### src/rtl/tx_data_feeder.sv
// Host-side character FIFO feeding the SpaceWire transmit FSM's ping-pong data slots in strict write order.
// Optional end-of-packet counter on tx_eop_count is built only when TX_DATA_FEEDER_EOP_COUNT_EN is defined.
module tx_data_feeder #(
  parameter int DEPTH = 8,
  parameter int AW    = 3
) (
  input  logic          pclk_tx,
  input  logic          rst_tx,
  input  logic [8:0]    data_tx_i,
  input  logic          txwrite_tx,
  output logic          txrdy_tx,
  input  logic [6:0]    state_tx,
  input  logic          ready_tx_data,
  output logic [8:0]    tx_data_in,
  output logic          process_data,
  output logic [8:0]    tx_data_in_0,
  output logic          process_data_0,
  output logic [AW:0]   fifo_level,
  output logic [7:0]    tx_eop_count
);

  localparam logic [6:0]  DATA_C     = 7'b0010000;
  localparam logic [6:0]  DATA_C_0   = 7'b0100000;
  localparam logic [AW:0] FULL_LEVEL = (AW + 1)'(DEPTH);

  typedef enum logic [1:0] {
    ACT_NONE,
    ACT_PROMOTE,
    ACT_LOAD0,
    ACT_LOAD1
  } slotAction_t;

  logic [8:0]    r_mem [DEPTH];
  logic [AW-1:0] r_wptr;
  logic [AW-1:0] r_rptr;
  logic [AW:0]   r_level;
  logic          r_readyD;
  logic [8:0]    r_slot0;
  logic [8:0]    r_slot1;
  logic          r_valid0;
  logic          r_valid1;

  logic          w_inDataC;
  logic          w_inDataC0;
  logic          w_take;
  logic          w_wrEn;
  logic          w_pop;
  logic          w_fifoNotEmpty;
  logic [8:0]    w_head;
  slotAction_t   w_action;

  assign w_inDataC      = (state_tx == DATA_C);
  assign w_inDataC0     = (state_tx == DATA_C_0);
  assign w_take         = ready_tx_data & ~r_readyD;
  assign w_fifoNotEmpty = (r_level != '0);
  assign w_wrEn         = txwrite_tx & txrdy_tx;
  assign w_head         = r_mem[r_rptr];
  assign w_pop          = (w_action == ACT_LOAD0) || (w_action == ACT_LOAD1);

  assign txrdy_tx       = (r_level != FULL_LEVEL);
  assign fifo_level     = r_level;
  assign tx_data_in     = r_slot0;
  assign process_data   = r_valid0;
  assign tx_data_in_0   = r_slot1;
  assign process_data_0 = r_valid1;

  // Slots never change while the FSM sits in their data state; slot0 always holds the older character.
  always_comb begin
    w_action = ACT_NONE;
    if (!r_valid0 && r_valid1 && !w_inDataC && !w_inDataC0) begin
      w_action = ACT_PROMOTE;
    end else if (w_fifoNotEmpty && !r_valid0 && !r_valid1 && !w_inDataC) begin
      w_action = ACT_LOAD0;
    end else if (w_fifoNotEmpty && r_valid0 && !r_valid1 && !w_inDataC && !w_inDataC0) begin
      w_action = ACT_LOAD1;
    end
  end

  always_ff @(posedge pclk_tx) begin
    if (w_wrEn) begin
      r_mem[r_wptr] <= data_tx_i;
    end
  end

  always_ff @(posedge pclk_tx or posedge rst_tx) begin
    if (rst_tx) begin
      r_wptr   <= '0;
      r_rptr   <= '0;
      r_level  <= '0;
      r_readyD <= 1'b0;
    end else begin
      r_readyD <= ready_tx_data;
      if (w_wrEn) begin
        r_wptr <= r_wptr + AW'(1);
      end
      if (w_pop) begin
        r_rptr <= r_rptr + AW'(1);
      end
      if (w_wrEn && !w_pop) begin
        r_level <= r_level + (AW + 1)'(1);
      end else if (!w_wrEn && w_pop) begin
        r_level <= r_level - (AW + 1)'(1);
      end
    end
  end

  always_ff @(posedge pclk_tx or posedge rst_tx) begin
    if (rst_tx) begin
      r_slot0  <= '0;
      r_slot1  <= '0;
      r_valid0 <= 1'b0;
      r_valid1 <= 1'b0;
    end else begin
      if (w_take && w_inDataC) begin
        r_valid0 <= 1'b0;
      end
      if (w_take && w_inDataC0) begin
        r_valid1 <= 1'b0;
      end
      case (w_action)
        ACT_PROMOTE: begin
          r_slot0  <= r_slot1;
          r_valid0 <= 1'b1;
          r_valid1 <= 1'b0;
        end
        ACT_LOAD0: begin
          r_slot0  <= w_head;
          r_valid0 <= 1'b1;
        end
        ACT_LOAD1: begin
          r_slot1  <= w_head;
          r_valid1 <= 1'b1;
        end
        default: begin
        end
      endcase
    end
  end

`ifdef TX_DATA_FEEDER_EOP_COUNT_EN
  logic [7:0] r_eopCount;
  logic       w_eopTake;

  // EOP is 9'h100 and EEP is 9'h101: control flag set and bit 1 clear.
  assign w_eopTake = w_take &&
                     ((w_inDataC  && r_slot0[8] && !r_slot0[1]) ||
                      (w_inDataC0 && r_slot1[8] && !r_slot1[1]));

  always_ff @(posedge pclk_tx or posedge rst_tx) begin
    if (rst_tx) begin
      r_eopCount <= 8'd0;
    end else if (w_eopTake) begin
      r_eopCount <= r_eopCount + 8'd1;
    end
  end

  assign tx_eop_count = r_eopCount;
`else
  assign tx_eop_count = 8'd0;
`endif

endmodule
### config.mk
export PLATFORM = asap7
export DESIGN_NAME = tx_data_feeder
export DESIGN_NICKNAME = d
export VERILOG_FILES = /design/src/rtl/tx_data_feeder.sv
export SDC_FILE = /design/constraint.sdc
export NUM_CORES = 1
export LEC_CHECK = 0
export BUFFER_PORTS_ARGS = -buffer_cell BUFx2_ASAP7_75t_R
export CORE_MARGIN = 1.2
export CORE_UTILIZATION = 55
export CORNER = BC
export CTS_CLUSTER_DIAMETER = 5
export DETAILED_ROUTE_END_ITERATION = 6
export PLACE_DENSITY = 0.77
export RECOVER_POWER = 25
export SYNTH_ARGS = -nofsm -noshare
export SYNTH_HDL_FRONTEND = slang
export SYNTH_SLANG_ARGS = --single-unit
### constraint.sdc
# times in ps, capacitances in fF
create_clock -name pclk_tx -period 600 [get_ports pclk_tx]
set_input_delay 90 -clock pclk_tx [delete_from_list [all_inputs] [get_ports pclk_tx]]
set_output_delay 90 -clock pclk_tx [all_outputs]
set_load 3 [all_outputs]
==> qor.yml, run 1 <==
outcome: "completed"
finalSetupTns_ps: 0
cts_made_buffers: 9
die_h_um: 13.7
setup_violations: 0
cts_sinks: 103
cts_tree: "done"
core_um2: 124
synthArstFlopShare: 0.301
cp.required_ps: 638
fin_cells: 665
rsz0062_at_grt: "no"
cts_resized: 0
slew_viol_final: 0
synth_cells: 521
dr_total_vias: 4493
row_count: 41
fin_util: 0.613
holdBufCountCts: 0
power.density_nw_per_um2: 18400
worstPathCellList: "INVx1, BUFx3, AO21x1, OA22x2, NAND2x1, AND2x2, AO21x1"
yosysMostFrequentCell: "AO21x1"
min_path_type: "in -> reg"
finClkSkew_ps: 3.53
seq_area_frac_synth: 0.465
gr-total-overflow: 0
pin_count: 53
crit_fanout: 35
dp_hpwl_um: 813
min_period_ps: 290
fin_nets: 600
endpoint_kind: "register"
cts_setup_buffers: 0
wl_per_cell_um: 1.80
worstMarginPinSlew_ps: 187
gp_congestion: 0.537
fin_crit_sh: 0.484
io_buffers: 44
hold_viol: 0
syn-cell-area_um2: 70.4
route.detailed.drc: 0
area_delta_synth_final_pct: 8.29
critPathMaxStageDelay_ps: 113
slowest_stage: "DFFASRHQNx1"
crit_arrival_ps: 328
drt_iter0_markers: 131
synth_top_area_cell: "DFFHQNx1"
start_util: 0.566
clk_pin_slew_ps: 22
layout-drive-gt1-share: 0.235
ant_nets: 0
dp.cells: 650
antenna_cells: 0
holdWs_ps: 38.7
fp.dieArea_um2: 188
grt_first_pass_wirelength_um: 1940
drt-total-wl_um: 1200
ir_drop_uv: 8580
grt_pass1_vias: 4061
slew_headroom: 0.415
grt_start_max_net_pins: 36
m4_length_um: 92
via_per_inst: 6.76
grt_usage: 0.0781
wl_m3_um: 562
synthFlopType: "DFFHQNx1"
synth_commonest_cells: "121 x AO21x1, 80 x NOR2x1, 72 x DFFHQNx1"
cts.path.max_buffers: 2
synth-seq-cells: 103
syn_avg_cell_area_um2: 0.135
cts_root_buf: "BUFx4"
ys_top_cells_by_area: "DFFHQNx1 30%, DFFASRHQNx1 17%, AO21x1 15%"
m2_length_um: 504
yosys.area.top_type_share: 0.298
dr.pass1.iters: 3
start_kind: "register"
die_x_um: 13.7
max_cap_viol_count: 0
yosysUniqueCellTypes: 37
critPathKind: "reg -> reg"
cpMostUsedCell: "AO21x1"
p_leak_nw: 41.0
synth_warnings: 1
cts_max_level: 3
clk_latency_ps: 49
fmax_mhz: 3440
setup.reg_to_reg.worst_slack_ps: 310
through the flow:
step           power (mW)  setup WS, ps  area, µm²
2_1_floorplan        1.19           309       72.0
3_3_place_gp         1.26           291       74.6
3_5_place_dp         1.27           288       74.6
4_1_cts              1.41           311       76.3
5_1_grt              1.45           296       76.2
6_report             1.40           310       76.2
final cells by class:
type                    count  area (µm²)
clock buffers              11        1.22
clock inverters             4       0.394
fillers                   632        48.1
inverters                  41        1.81
multi-input cells         340        32.7
flip-flops and latches    103        32.7
well taps                  82        2.39
tie cells                  39        1.71
repair buffers             45        3.30
report_power, final:
| part | switching, mW | internal [mW] |
|---|---|---|
| logic | 0.297 | 0.361 |
| registers | 0.114 | 0.486 |
| clock network | 0.0883 | 0.0548 |
state kept, by name (all words and copies together) (netlist names):
| signal | flops |
|---|---|
| r_mem | 72 |
| r_readyD | 1 |
| process_data_0 | 1 |
| fifo_level | 4 |
| tx_data_in | 9 |
| tx_data_in_0 | 9 |
| r_rptr | 3 |
| r_wptr | 3 |
| process_data | 1 |
logic make-up (layout without fill, tap and decap cells):
family          Yosys count  in the layout  synth area share
flops                   103            103             0.465
simple gates            171            171             0.219
other cells               2             39           0.00124
buf+inv                  76            101            0.0692
fa+ha+maj                 1              1           0.00290
compound gates          160            160             0.225
xor+xnor                  8              8            0.0182
worst max-delay path: cells and delay by family, from the launching register on:
kind | cells | cell delay, ps
flip-flops | 1 | 113
buffers and inverters | 2 | 68
AO/OA/AOI/OAI | 3 | 55
AND/OR/NAND/NOR | 2 | 30
worst paths after layout:
check,cells after the start,start,to
min in group asynchronous,2,rst_tx,process_data
min,1,ready_tx_data,r_readyD
max reg2reg,7,r_rptr[0],tx_data_in_0[8]
max,7,r_rptr[0],tx_data_in_0[8]
min reg2reg,1,process_data_0,process_data_0
max in group asynchronous,2,rst_tx,tx_data_in[4]
cells in the final DEF (no fill, tap or decap), types with 2 or more instances in the layout:
cell,Yosys,routed
OA22x2,16,16
AND3x1,17,18
OAI21x1,2,2
NOR2x1,80,80
NAND2x1,19,19
BUFx4,0,9
AO21x1,121,121
AND2x2,39,39
AND4x1,4,4
AO32x1,2,2
OA211x2,4,4
DFFASRHQNx1,31,31
AO221x1,7,7
INVx1,40,40
OR3x1,2,3
XNOR2x2,7,7
TIELOx1,1,8
NOR2x2,2,2
DFFHQNx1,72,72
AO21x2,2,2
AOI21x1,4,4
INVx5,0,2
BUFx2,20,45
TIEHIx1,1,31
layer usage:
layer	vias up	track usage	share of wire
M3	224	0.152	0.47
M7	-	0	0
M1	1798	-	-
M4	35	0.0176	0.077
M6	0	0	0
M5	0	0.0291	0.032
M2	2436	0.185	0.42
Note: power is estimated with default switching activity, not from simulation.
==> run 2: changes to the inputs <==
--- a/config.mk
+++ b/config.mk
@@ -7,11 +7,11 @@
 export LEC_CHECK = 0
 export BUFFER_PORTS_ARGS = -buffer_cell BUFx2_ASAP7_75t_R
 export CORE_MARGIN = 1.2
-export CORE_UTILIZATION = 55
+export CORE_UTILIZATION = 54
 export CORNER = BC
 export CTS_CLUSTER_DIAMETER = 5
 export DETAILED_ROUTE_END_ITERATION = 6
-export PLACE_DENSITY = 0.77
+export PLACE_DENSITY = 0.78
 export RECOVER_POWER = 25
 export SYNTH_ARGS = -nofsm -noshare
 export SYNTH_HDL_FRONTEND = slang
==> constraint.sdc (replaced) <==
# times in ps, capacitances in fF
create_clock -name pclk_tx -period 260 [get_ports pclk_tx]
set_input_delay 39 -clock pclk_tx [delete_from_list [all_inputs] [get_ports pclk_tx]]
set_output_delay 39 -clock pclk_tx [all_outputs]
set_load 3 [all_outputs]
==> run 2 against run 1 <==
Via count grew 3.1%. Clock skew fell by 0.053 ps. Sequential power is 120% higher.
==> qor.yml, run 2 (synthesized netlist as in run 1, its figures left out) <==
die_x_um: 13.8  # was 13.7 µm
endpoint_kind: "register"  # unchanged
hold_path_depth: 2  # was 1
pwr-share-comb: 0.493  # was 0.470
ir_drop_uv: 11100  # was 8580 µV
cts.path.max_buffers: 2  # unchanged
layout-drive-gt1-share: 0.262  # was 0.235
grt_usage: 0.0813  # was 0.0781
gr-total-overflow: 0  # unchanged
r2r_end: "fifo_level[2]"  # was tx_data_in_0[8]
fp.dieArea_um2: 191  # was 188 µm²
min-delay-start: "data_tx_i[7]"  # was ready_tx_data
p_seq_frac: 0.411  # was 0.428
stdcell_area_um2: 78.0  # was 76.2 µm²
fmax_mhz: 4010  # was 3440 MHz
clk_pin_slew_ps: 23  # was 22 ps
max_cap_viol_count: 0  # unchanged
min_path_type: "in -> reg"  # unchanged
via_per_inst: 6.77  # was 6.76
pwr-share-clk: 0.096  # was 0.102
dr.pass1.iters: 4  # was 3
m2_length_um: 504  # unchanged
min_period_ps: 250  # was 290 ps
fin_nets: 618  # was 600
gp_congestion: 0.558  # was 0.537
die_h_um: 13.8  # was 13.7 µm
reg2reg_depth: 9  # was 7
power.density_nw_per_um2: 41800  # was 18400 nW/µm²
wl_per_cell_um: 1.84  # was 1.80 µm
drt_iter0_markers: 110  # was 131
ant_nets: 0  # unchanged
grt_first_pass_wirelength_um: 2050  # was 1940 µm
hold_viol: 0  # unchanged
route.detailed.drc: 0  # unchanged
cts_root_buf: "BUFx4"  # unchanged
regToRegStartpoint: "fifo_level[2]"  # was r_rptr[0]
dr_total_vias: 4633  # was 4493
crit_arrival_ps: 290  # was 328 ps
cts_max_level: 3  # unchanged
slew_headroom: 0.700  # was 0.415
p_leak_nw: 42.8  # was 41.0 nW
rsz0062_at_grt: "no"  # unchanged
finClkSkew_ps: 3.48  # was 3.53 ps
hold_end: "r_mem[5][7]"  # was r_readyD
antenna_cells: 0  # unchanged
mostFrequentLayoutCells: "121 x AO21x1, 80 x NOR2x1, 72 x DFFHQNx1, 47 x BUFx2, 40 x INVx1"  # was 121 x AO21x1, 80 x NOR2x1, 72 x DFFHQNx1, 45 x BUFx2, 40 x INVx1
fin_util: 0.621  # was 0.613
pin_count: 53  # unchanged
start_util: 0.561  # was 0.566
largest_register_ffs: 72  # unchanged
p_int_mw: 2.08  # was 0.901 mW
core_um2: 126  # was 124 µm²
setup_violations: 0  # unchanged
worstMarginPinSlew_ps: 95.9  # was 187 ps
top_register: "r_mem"  # unchanged
critPathKind: "reg -> reg"  # unchanged
m4_length_um: 115  # was 92 µm
cts_made_buffers: 9  # unchanged
p_sw_mw: 1.18  # was 0.500 mW
placed_cell_area_um2: 76.3  # was 74.6 µm²
wl_m3_um: 605  # was 562 µm
grt_start_max_net_pins: 35  # was 36
finalSetupTns_ps: 0  # unchanged
fin_crit_sh: 0.960  # was 0.484
power.total_mw: 3.26  # was 1.40 mW
crit_fanout: 7  # was 35
cp.required_ps: 300  # was 638 ps
outcome: "completed"  # unchanged
setup.reg_to_reg.worst_slack_ps: 10  # was 310 ps
layout_commonest_cell: "AO21x1"  # unchanged
p_sw_frac: 0.362  # was 0.357
row_count: 41  # unchanged
dp_hpwl_um: 889  # was 813 µm
start_kind: "register"  # unchanged
area_delta_synth_final_pct: 10.8  # was 8.29%
cts_tree: "done"  # unchanged
clk_latency_ps: 50  # was 49 ps
drt-total-wl_um: 1260  # was 1200 µm
cts_sinks: 103  # unchanged
cts_setup_buffers: 0  # unchanged
slew_viol_final: 0  # unchanged
grt_pass1_vias: 4310  # was 4061
io_buffers: 44  # unchanged
[run 2: through the flow]
stage	hold slack (ps)	instances	setup WS [ps]
CTS	7.41	684	12.4
finish	8.63	684	10.4
detailed placement	41.4	666	14.1
global placement	41.2	666	19.5
global route	6.91	684	6.92
floorplan	29.0	558	19.2
[run 2: how the worst max path moves through the flow]
stage | from | end | slack (ps) | cells past startpoint
detailed placement | fifo_level[2] | fifo_level[2] | 14 | 9
floorplan | fifo_level[0] | fifo_level[2] | 19 | 10
CTS | fifo_level[2] | fifo_level[2] | 12 | 9
global placement | state_tx[6] | fifo_level[2] | 19 | 10
finish | fifo_level[2] | fifo_level[2] | 10 | 9
global route | fifo_level[2] | fifo_level[2] | 7 | 9
[run 2: per-layer routing]
metal / vias to the layer above / GRT usage / share of wire
M4: 35 / 0.0246 / 0.091
M7: - / 0 / 0
M1: 1835 / - / -
M5: 0 / 0.0221 / 0.026
M6: 0 / 0 / 0
M2: 2512 / 0.189 / 0.40
M3: 251 / 0.161 / 0.48
[run 2: final cells by class]
| type | instances | area, µm² |
|---|---|---|
| Timing Repair Buffer | 63 | 5.12 |
| Multi-Input combinational cell | 340 | 32.7 |
| Tap cell | 82 | 2.39 |
| Tie cell | 39 | 1.71 |
| Clock buffer | 9 | 0.919 |
| Sequential cell | 103 | 32.7 |
| Inverter | 41 | 1.81 |
| Clock inverter | 7 | 0.612 |
| Fill cell | 653 | 47.5 |
[run 2: what timing repair did]
action | in CTS | in global routing
endpoints found under the hold margin | 1 | 0
setup endpoints to repair | 0 | 0
hold buffers | 2 | 0
resized for setup | 0 | 0
[run 2: power groups by stage]
stage          registers, mW  clock network, mW  logic [mW]
5_1_grt                 1.36              0.331        1.68
6_report                1.34              0.314        1.61
3_3_place_gp            1.36                  0        1.58
4_1_cts                 1.34              0.317        1.61
3_5_place_dp            1.37                  0        1.60
2_1_floorplan           1.35                  0        1.39
[run 2: worst max-delay path, cell delays in order, from the launching register on]
cell and delay, ps:
DFFASRHQNx1 54, AND3x2 26, AO21x1 33, AO21x1 27, INVx1 12, FAx1 14
INVx1 13, AND4x2 25, AO21x1 13, XNOR2x2 21
